File: config.mk
export PLATFORM = ihp-sg13g2
export DESIGN_NAME = kvs_rx_parser
export DESIGN_NICKNAME = d
export VERILOG_FILES = /design/src/rtl/kvs_pkg.sv /design/src/rtl/kvs_rx_fcs.sv /design/src/rtl/kvs_rx_parser.sv
export SDC_FILE = /design/constraint.sdc
export NUM_CORES = 2
export LEC_CHECK = 0
export ABC_CLOCK_PERIOD_IN_PS = 15500
export BUFFER_PORTS_ARGS = -buffer_cell sg13g2_buf_2
export CORE_MARGIN = 20
export CORE_UTILIZATION = 40
export DETAILED_ROUTE_END_ITERATION = 8
export GPL_TIMING_DRIVEN = 0
export PLACE_DENSITY = 0.65
export SYNTH_ARGS = -nofsm -noshare
export SYNTH_HDL_FRONTEND = slang
export SYNTH_SLANG_ARGS = --single-unit
File: constraint.sdc
create_clock -name rx_clk -period 15.5 [get_ports rx_clk]
set_clock_uncertainty 0.1 [all_clocks]
set_input_delay 0 -clock rx_clk [delete_from_list [all_inputs] [get_ports rx_clk]]
set_output_delay 0 -clock rx_clk [all_outputs]
set_load 0.02 [all_outputs]
File: src/rtl/kvs_pkg.sv
// Shared constants, frame byte offsets and parser state encoding for the KVS receive path.
package kvs_pkg;

   localparam logic [7:0]  MAGIC_REQ     = 8'h80;
   localparam logic [7:0]  MAGIC_RESP    = 8'h81;
   localparam logic [7:0]  CMD_GET       = 8'h00;
   localparam logic [7:0]  CMD_SET       = 8'h01;
   localparam logic [15:0] ETH_TYPE_IPV4 = 16'h0800;
   localparam logic [7:0]  IPV4_VER_IHL  = 8'h45;
   localparam logic [7:0]  IP_PROTO_UDP  = 8'h11;
   localparam logic [7:0]  GMII_SFD      = 8'hD5;
   localparam logic [31:0] FCS_RESIDUE   = 32'hC704DD7B;

   // Offsets count from the first byte after the SFD.
   localparam logic [10:0] OFF_ETYPE    = 11'd12;
   localparam logic [10:0] OFF_VER_IHL  = 11'd14;
   localparam logic [10:0] OFF_PROTO    = 11'd23;
   localparam logic [10:0] OFF_SRC_IP   = 11'd26;
   localparam logic [10:0] OFF_SRC_PORT = 11'd34;
   localparam logic [10:0] OFF_DST_PORT = 11'd36;
   localparam logic [10:0] OFF_UDP_ID   = 11'd42;
   localparam logic [10:0] OFF_MAGIC    = 11'd50;
   localparam logic [10:0] OFF_OPCODE   = 11'd51;
   localparam logic [10:0] OFF_KEYLEN   = 11'd52;
   localparam logic [10:0] OFF_EXTLEN   = 11'd54;
   localparam logic [10:0] OFF_OPAQUE   = 11'd62;
   localparam logic [10:0] OFF_KEY      = 11'd74;

   typedef enum logic [2:0] {
      ST_IDLE, ST_PRE, ST_HDR, ST_KEY, ST_TAIL, ST_DROP, ST_END
   } kvs_rx_state_t;

endpackage

File: src/rtl/kvs_rx_fcs.sv
// Byte-wide reflected CRC-32 over the frame; o_residue is the bit-reversed register, one byte per cycle.
// Present only when KVS_RX_FCS_CHECK_EN is defined.
`ifdef KVS_RX_FCS_CHECK_EN
module kvs_rx_fcs (
   input  logic        i_clk,
   input  logic        i_rst,
   input  logic        i_init,
   input  logic        i_en,
   input  logic [7:0]  i_dat,
   output logic [31:0] o_residue
);
   logic [31:0] r_crc;
   logic [31:0] w_crc;

   always_comb begin
      w_crc = r_crc;
      for (int i = 0; i < 8; i++)
         w_crc = (w_crc[0] ^ i_dat[i]) ? ((w_crc >> 1) ^ 32'hEDB88320) : (w_crc >> 1);
   end

   always_ff @(posedge i_clk or posedge i_rst) begin
      if (i_rst)       r_crc <= '1;
      else if (i_init) r_crc <= '1;
      else if (i_en)   r_crc <= w_crc;
   end

   always_comb begin
      o_residue = '0;
      for (int i = 0; i < 32; i++) o_residue[i] = r_crc[31-i];
   end
endmodule
`endif

File: src/rtl/kvs_rx_parser.sv
// GMII memcached-over-UDP request parser: descriptor valid 2 edges after last rx_dv; one-deep, overruns counted.
// KVS_RX_FCS_CHECK_EN adds an Ethernet FCS residue check at end of frame.
module kvs_rx_parser
   import kvs_pkg::*;
#(
   parameter logic [15:0] PORT    = 16'd11211,
   parameter int          KEY_MAX = 32
) (
   input  logic                  rx_clk,
   input  logic                  sys_rst,
   input  logic                  rx_dv,
   input  logic [7:0]            rxd,
   output logic                  req_valid,
   input  logic                  req_ready,
   output logic [7:0]            req_opcode,
   output logic [7:0]            req_keylen,
   output logic [8*KEY_MAX-1:0]  req_key,
   output logic [31:0]           req_opaque,
   output logic [31:0]           req_src_ip,
   output logic [15:0]           req_src_port,
   output logic [15:0]           req_udp_id,
   output logic [15:0]           stat_req,
   output logic [15:0]           stat_overrun
);
   localparam logic [7:0] KMAX8 = 8'(KEY_MAX);

   kvs_rx_state_t r_state, w_next;
   logic                 r_dv_q, r_good;
   logic [10:0]          r_b;
   logic [7:0]           r_kidx, r_keylen, r_ext, r_opc;
   logic [31:0]          r_opaque, r_sip;
   logic [15:0]          r_sport, r_uid;
   logic [8*KEY_MAX-1:0] r_kbuf;
   logic                 w_fail, w_sfd, w_publish, w_load, w_fcs_ok;
   logic [10:0]          w_key_m1;

   assign w_sfd    = (r_state == ST_PRE) && rx_dv && (rxd == GMII_SFD);
   assign w_key_m1 = OFF_KEY - 11'd1 + {3'b000, r_ext};

   always_comb begin
      w_fail = 1'b0;
      case (r_b)
         OFF_ETYPE:             w_fail = (rxd != ETH_TYPE_IPV4[15:8]);
         OFF_ETYPE + 11'd1:     w_fail = (rxd != ETH_TYPE_IPV4[7:0]);
         OFF_VER_IHL:           w_fail = (rxd != IPV4_VER_IHL);
         OFF_PROTO:             w_fail = (rxd != IP_PROTO_UDP);
         OFF_DST_PORT:          w_fail = (rxd != PORT[15:8]);
         OFF_DST_PORT + 11'd1:  w_fail = (rxd != PORT[7:0]);
         OFF_MAGIC:             w_fail = (rxd != MAGIC_REQ);
         OFF_OPCODE:            w_fail = (rxd != CMD_GET) && (rxd != CMD_SET);
         OFF_KEYLEN:            w_fail = (rxd != 8'h00);
         OFF_KEYLEN + 11'd1:    w_fail = (rxd == 8'h00) || (rxd > KMAX8);
         default:               w_fail = 1'b0;
      endcase
   end

   always_ff @(posedge rx_clk or posedge sys_rst) begin
      if (sys_rst) r_state <= ST_IDLE;
      else         r_state <= w_next;
   end

   // Losing rx_dv before the last key byte lands in DROP, i.e. truncation.
   always_comb begin
      w_next = r_state;
      case (r_state)
         ST_IDLE: if (rx_dv && !r_dv_q) w_next = ST_PRE;
         ST_PRE:  if (!rx_dv) w_next = ST_IDLE;
                  else if (rxd == GMII_SFD) w_next = ST_HDR;
         ST_HDR:  if (!rx_dv || w_fail) w_next = ST_DROP;
                  else if (r_b == w_key_m1) w_next = ST_KEY;
         ST_KEY:  if (!rx_dv) w_next = ST_DROP;
                  else if (r_kidx == r_keylen - 8'd1) w_next = ST_TAIL;
         ST_TAIL, ST_DROP: if (!rx_dv) w_next = ST_END;
         ST_END:  w_next = ST_IDLE;
         default: w_next = ST_IDLE;
      endcase
   end

`ifdef KVS_RX_FCS_CHECK_EN
   logic [31:0] w_residue;
   kvs_rx_fcs u_fcs (
      .i_clk     (rx_clk),
      .i_rst     (sys_rst),
      .i_init    (w_sfd),
      .i_en      (rx_dv && (r_state inside {ST_HDR, ST_KEY, ST_TAIL, ST_DROP})),
      .i_dat     (rxd),
      .o_residue (w_residue)
   );
   assign w_fcs_ok = (w_residue == FCS_RESIDUE);
`else
   assign w_fcs_ok = 1'b1;
`endif

   assign w_publish = (r_state == ST_END) && r_good && w_fcs_ok;
   assign w_load    = w_publish && (!req_valid || req_ready);

   // r_dv_q resets high so a frame already in flight at reset is not mistaken for a new rx_dv rise.
   always_ff @(posedge rx_clk or posedge sys_rst) begin
      if (sys_rst) begin
         r_dv_q <= 1'b1;   r_good   <= 1'b0;   r_b     <= '0;   r_kidx <= '0;
         r_keylen <= '0;   r_ext    <= '0;     r_opc   <= '0;   r_opaque <= '0;
         r_sip    <= '0;   r_sport  <= '0;     r_uid   <= '0;   r_kbuf <= '0;
      end else begin
         r_dv_q <= rx_dv;
         r_good <= (r_state == ST_TAIL);
         if (w_sfd) begin
            r_b    <= '0;
            r_kidx <= '0;
            r_kbuf <= '0;
         end else if (rx_dv && (r_b != 11'h7FF)) begin
            r_b <= r_b + 11'd1;
         end
         if ((r_state == ST_HDR) && rx_dv) begin
            case (r_b)
               OFF_SRC_IP, OFF_SRC_IP + 11'd1, OFF_SRC_IP + 11'd2, OFF_SRC_IP + 11'd3:
                  r_sip <= {r_sip[23:0], rxd};
               OFF_SRC_PORT, OFF_SRC_PORT + 11'd1: r_sport <= {r_sport[7:0], rxd};
               OFF_UDP_ID, OFF_UDP_ID + 11'd1:     r_uid   <= {r_uid[7:0], rxd};
               OFF_OPCODE:          r_opc    <= rxd;
               OFF_KEYLEN + 11'd1:  r_keylen <= rxd;
               OFF_EXTLEN:          r_ext    <= rxd;
               OFF_OPAQUE, OFF_OPAQUE + 11'd1, OFF_OPAQUE + 11'd2, OFF_OPAQUE + 11'd3:
                  r_opaque <= {r_opaque[23:0], rxd};
               default: ;
            endcase
         end
         if ((r_state == ST_KEY) && rx_dv) begin
            for (int i = 0; i < KEY_MAX; i++)
               if (r_kidx == 8'(i)) r_kbuf[8*(KEY_MAX-1-i) +: 8] <= rxd;
            r_kidx <= r_kidx + 8'd1;
         end
      end
   end

   always_ff @(posedge rx_clk or posedge sys_rst) begin
      if (sys_rst) begin
         req_valid  <= 1'b0;  req_opcode <= '0;  req_keylen   <= '0;  req_key    <= '0;
         req_opaque <= '0;    req_src_ip <= '0;  req_src_port <= '0;  req_udp_id <= '0;
         stat_req   <= '0;    stat_overrun <= '0;
      end else if (w_load) begin
         req_valid    <= 1'b1;
         req_opcode   <= r_opc;
         req_keylen   <= r_keylen;
         req_key      <= r_kbuf;
         req_opaque   <= r_opaque;
         req_src_ip   <= r_sip;
         req_src_port <= r_sport;
         req_udp_id   <= r_uid;
         stat_req     <= stat_req + 16'd1;
      end else begin
         if (req_valid && req_ready) req_valid <= 1'b0;
         if (w_publish) stat_overrun <= stat_overrun + 16'd1;
      end
   end

endmodule

**Yosys cells after proc, flatten, opt, wreduce, memory -nomap -nowiden**

Cells that the tools add are included.

- Add/sub/neg operators: 6
- Order comparisons: 1
- Equality and inequality tests: 76
- Multiplexer cells: 50
- Bitwise gates (word level): 1
- Reduce and logical (&&, ||, !) cells: 38

Operator list:

| operator | count |
|---|---|
| $mux 256 | 2 |
| $mux 8 | 34 |
| $eq 11x6->1 const B | 13 |
| $eq 8x5->1 const B | 16 |
| $eq 8x4->1 const B | 8 |
| $eq 11x5->1 const B | 5 |
| $eq 11x4->1 const B | 3 |
| $add 16x1->16 const B | 2 |
| $eq 8x3->1 const B | 4 |
| $mux 3 | 8 |
| $eq 11x7->1 const B | 2 |
| $mux 11 | 2 |
| $eq 8x2->1 const B | 2 |
| $logic_not 8->1 | 2 |
| $ne 8x8->1 const B | 2 |
| $reduce_and 2->1 | 8 |
| $pmux 3 s5 | 1 |
| $add 11x1->11 const B | 1 |
| $eq 11x9->1 | 1 |
| $ne 11x11->1 const B | 1 |
| $logic_and 1x1->1 | 10 |
| $add 7x8->9 const A | 1 |
| $eq 3x3->1 const B | 3 |
| $pmux 1 s9 | 1 |
| 26 further kinds | 40 |

- Register bits: 801
- Bits of input ports: 12
- Output and inout bits: 401
- Word-level logic and storage cells: 195

**Logic depth before layout (Yosys ltp)**

- Depth after elaboration: 6
- Mapped depth: 13
- Depth with buffers taken out: 8

**Worst setup path after synthesis**

Ideal clock, no wire load.

- Kind: flip-flop to flip-flop
- Start point: register r_state[0]
- End point: register stat_req[15]
- Setup time: 0.124 ns
- Arrival time: 1.478 ns
- Data required time: 15.276 ns
- Path slack: 13.797 ns
- Stages on the path, launching flop included: 12
- Path buffers: 3
- Period minus slack after synthesis: 1.703 ns
- Cells stage by stage: dfrbpq_1 buf_8 nand2b_2 nor3_2 buf_2 and4_1 buf_8 and3_2 nand4_1 nor3_2 nand3_1 xnor2_1

- Longest elaborated chain between the ends: 3

Ends and longest elaborated chain:

| what | line | text |
|---|---|---|
| start, declared | kvs_rx_parser.sv:27 | `kvs_rx_state_t r_state, w_next;` |
| start signal, assigned | kvs_rx_parser.sv:59 | `else r_state <= w_next;` |
| $eq 3x3->1 | kvs_rx_parser.sv:94 | `assign w_publish = (r_state == ST_END) && r_good && w_fcs_ok;` |
| $logic_and 1x1->1 | kvs_rx_parser.sv:94 |  |
| $logic_and 1x1->1 | kvs_rx_parser.sv:95 | `assign w_load = w_publish && (!req_valid \|\| req_ready);` |
| end signal, assigned | kvs_rx_parser.sv:149 | `stat_req <= stat_req + 16'd1;` |
| end, declared | kvs_rx_parser.sv:22 | `output logic [15:0] stat_req,` |

No other way between the ends.
A chain may end at the register's enable or synchronous reset.

**Worst setup path in the final report**

- Start point: register r_state[1]
- End point: register r_kbuf[31]

- Longest elaborated chain between the ends: 6
- Elaborated cells on any way between the ends: 8
- Classes of those cells: eq/ne: 2; mux: 3; reduce/logical: 3

Ends and longest elaborated chain:

| what | line | text |
|---|---|---|
| $eq 3x1->1 | kvs_rx_parser.sv:37 | `assign w_sfd = (r_state == ST_PRE) && rx_dv && (rxd == GMII_SFD);` |
| $logic_and 1x1->1 (2 in a row) | kvs_rx_parser.sv:37 |  |
| $mux 256 | kvs_rx_parser.sv:106 | `if (w_sfd) begin` |
| $mux 8 | kvs_rx_parser.sv:129 | `if (r_kidx == 8'(i)) r_kbuf[8*(KEY_MAX-1-i) +: 8] <= rxd;` |
| $mux 256 (*) | kvs_rx_parser.sv:127 | `if ((r_state == ST_KEY) && rx_dv) begin` |
| end signal, assigned by index | kvs_rx_parser.sv:129 |  |
| end, declared | kvs_rx_parser.sv:33 | `logic [8*KEY_MAX-1:0] r_kbuf;` |

Every way passes the cells marked *; elsewhere a longest branch is shown, timed or not.

==> results list <==
- Synthesis handed over a netlist of 2472 instances.
- Die span in x: 424 um
- The routed design uses 2230 um of Metal4 wire.
- Highest layer used for signal routing: Metal5
- The flow ran to the end, but the final reports show violations.
- Chip Height: approximately 420 um
- RSZ-0062 raised after global routing: false
- The most common cell in the synthesized netlist is sg13g2_dfrbpq_1.
* Number of antenna violations at the first check in global routing: 2
* Critical path class: register to register
- For this run, the number of standard cells in the final layout without fillers is around 3.3k.
- Buffers inserted during clock tree synthesis total 118.
- Max-slew violations: 0
- Netlist area before placement: between 50000 and 60000 sq um
- The number of cells on the worst reg-to-reg path is 16.
* Slack of the worst reg-to-reg path: 12770 ps
- The checks that failed: fanout limit.
- Across the run, the number of max-cap violations was 0.
* Area of the die: around 180000 sq um
* Area leader, netlist: sg13g2_dfrbpq_1
* GRT Util Overall: under 10%
* Grt total ovfl: 0
- STA classifies the critical path endpoint as a register.
* Maximum clock path buffer count: 3
* Final Instance Area: 71000 sq um
- Counting every sink on the clock net gives 801.
- In this run the static leakage power is between 5000 and 6000 nW.
- The number of different library cells used by synthesis comes to 34.
- The multi-input combinational cells in the finished layout cover a total of 17400 sq um.
* Worst hold path startpoint: stat_overrun[15]$_DFFE_PP0P_
- Each instance of the synthesized netlist takes up on average 23.9 sq um.
- Across the placement rows, the number of tap cells is 0.
- The worst hold path belongs to the class register to register.
- Number of endpoints with negative hold slack in the final report: 0
* Metal2 wire length: 71200 um
- Pins over their fanout limit: 2
* Number of I/O port buffers: around 410
- Fill cells in the final layout number 7795.
- After detailed placement, the design holds a cell count of between 3k and 4k.
* Worst Hold Path Cells: 1
- Dividing the detail-routed via count by the number of cells gives about 6.5.
- Arrival time of data at the critical path endpoint: around 2900 ps
* Boundary pin count: just over 400
- Nets in the synthesized netlist: 2484
* Commonest register cell after synthesis: sg13g2_dfrbpq_1
- For this run, the top clock speed supported by timing is between 300 and 400 MHz.
- The startpoint identified for the worst register-to-register timing path is r_state[1]$_DFFE_PP0P_.
- In this run the worst path has a maximum fanout of 8.
- Setup violations remaining at the end of the flow were counted as 0.
- Routed Wire Length: about 140000 um
- Top post-synthesis cells by area: sg13g2_dfrbpq_1, sg13g2_mux2_1, sg13g2_o21ai_1, sg13g2_nand3_1, sg13g2_buf_1
- The routed layout has about 22k vias.
* Initial core utilization: 40.7%
- Global-route wire length before repair: between 150000 and 200000 um
* Number of flip-flops and latches in the synthesized netlist: between 800 and 900
- Mean routed wirelength per cell: around 41 um
* Via count of the first global-routing pass: 22.6k
- Ratio of final minimum period to clock period: between 10% and 20%
- The tightest hold path in the finished design has a slack of ~180 ps.
- The routed design uses ~63000 um of Metal3 wire.
- Cells with a size suffix above 1 make up 20.1% of the layout.
- Nets: approximately 3.3k
* Warnings, synthesis: 1
- Before CTS, the worst setup slack after placement is between 10000 and 15000 ps.
* Clock transition at path regs: approximately 30 ps
* Hold Path Sink: stat_overrun[15]$_DFFE_PP0P_
* Register area: slightly below 40000 sq um
* Transition time of the tightest slew-check pin: around 540 ps
* First-pass iteration count of the detailed router: 5
- Terminus of the critical flop-to-flop path: r_kbuf[31]$_DFF_PP0_
- Power per cell area: 73.7 nW/um^2
- Core ar.: 145000 sq um
* Area share of the largest cell type after synthesis: between 60% and 70%
* Level count of the clock H-tree: 4
- From synthesis to final layout, the design area changed by 20.1%.
* GPL Wtd Cong: just over 0.5
* Setup bufs post-CTS: 0
- In this run the remaining antenna-violating nets after routing total 0.
- Insertion delay to the later sink of the worst-skew pair: ~350 ps
- Clock root buffer: sg13g2_buf_16
- Core Rows: 100
* Largest voltage drop on the vdd net: 0.758 mV
* Final cell utilization of the core: approximately 49%
- Post-route DRC violation count: 0
* Required time of the critical path: about 16000 ps
- The worst setup path is launched from a register.
* Worst rel slew slack: 78.6%
- The first routing iteration left around 1000 violations.
- CTS tree: built
- Setup TNS Final: 0 ps
- For the finished layout, the period the worst path requires is about 2700 ps.
* Top post-synthesis cells by count: sg13g2_dfrbpq_1, sg13g2_mux2_1, sg13g2_o21ai_1
- Post-cts sizing count: 0
- Total Power Consumption: roughly 5.2 mW
- Placed wire-length estimate after detailed placement: ~110000 um
- In this run the cell area measured after placement is around 65000 sq um.
* Slack of the critical path: 12770 ps
- Pin count of the biggest net entering global routing: 17
* Sequential share of the synthesized area: 66.4%
-- report_power, final --
group	internal [mW]	switching, mW
logic	0.155	0.228
registers	2.96	0.0427
clock network	1.22	0.618
total	4.33	0.889
-- sequential cells by signal, indices dropped and copies added, names as in the netlist, 3 cells and up --
name	flops
r_ext	8
req_opcode	8
stat_overrun	16
r_kbuf	256
r_kidx	8
r_sip	32
req_src_ip	32
r_b	11
req_src_port	16
req_opaque	32
req_udp_id	16
req_key	256
stat_req	16
r_opc	8
r_keylen	8
r_sport	16
r_opaque	32
r_uid	16
req_keylen	8
r_state	3
-- layout by cell type (no fill, tap or decap), types with 10 or more instances in the layout --
master,instances
sg13g2_a21oi_1,24
sg13g2_and2_1,13
sg13g2_buf_1,433
sg13g2_buf_16,130
sg13g2_buf_2,490
sg13g2_buf_4,30
sg13g2_dfrbpq_1,801
sg13g2_dlygate4sd3_1,10
sg13g2_inv_1,23
sg13g2_mux2_1,488
sg13g2_nand2_1,77
sg13g2_nand2b_1,15
sg13g2_nand3_1,270
sg13g2_nand4_1,14
sg13g2_nor2_1,42
sg13g2_nor2b_1,27
sg13g2_nor3_1,20
sg13g2_o21ai_1,275
sg13g2_or2_1,10
sg13g2_xnor2_1,37
sg13g2_xor2_1,21
-- critical path, stage by stage, from the launching register on --
cell	delay (ps)
sg13g2_dfrbpq_1	190
sg13g2_buf_8	80
sg13g2_buf_1	180
sg13g2_nand2b_1	90
sg13g2_buf_2	120
sg13g2_nor2_1	70
sg13g2_buf_2	90
sg13g2_buf_1	150
sg13g2_nand3_1	150
sg13g2_buf_1	130
sg13g2_nor2b_1	420
sg13g2_nand2b_1	290
sg13g2_buf_2	170
sg13g2_buf_4	90
sg13g2_buf_1	140
sg13g2_nand3_1	80
sg13g2_o21ai_1	40
-- worst max-delay path by stage --
stage / startpoint / end / cells after the start
3_5_place_dp: r_state[1]$_DFFE_PP0P_ / r_kbuf[31]$_DFF_PP0_ / 16
3_3_place_gp: sys_rst / stat_overrun[15]$_DFFE_PP0P_ / 2
6_report: r_state[1]$_DFFE_PP0P_ / r_kbuf[31]$_DFF_PP0_ / 16
4_1_cts: r_state[1]$_DFFE_PP0P_ / r_kbuf[126]$_DFF_PP0_ / 16
5_1_grt: r_state[1]$_DFFE_PP0P_ / r_kbuf[126]$_DFF_PP0_ / 16
2_1_floorplan: sys_rst / r_b[0]$_DFFE_PP0P_ / 1
-- timing repair --
action	in CTS	in global routing
hold buffers	10	0
setup endpoints to repair	0	0
hold endpoints to repair	22	0
-- logic make-up (layout without fill, tap and decap cells) --
logic type             Yosys count  count (layout)  synth area share (%)
buffers and inverters          280            1120                  4.11
other                            0               1                     0
AO/OA/AOI/OAI                  313             313                  4.89
AND/OR/NAND/NOR                532             532                  8.19
multiplexers                   488             488                  15.0
flip-flops                     801             801                  66.4
XOR/XNOR                        58              58                  1.42
-- metal layers --
metal / up-vias / track usage, %
Metal3: 332 / 16.0
Metal2: 10346 / 22.6
Metal5: - / 0.0643
Metal4: 10 / 0.146
Metal1: 10953 / -
-- final cells by class --
class | count | share of cell area (%)
multi-input combinational | 1391 | 24.6
clock buffer | 130 | 8.31
buffer | 258 | 3.25
timing repair buffer | 709 | 8.42
inverter | 22 | 0.169
antenna | 1 | 0.00767
clock inverter | 1 | 0.00767
sequential | 801 | 55.3
Power figures use the tool's default switching activity.
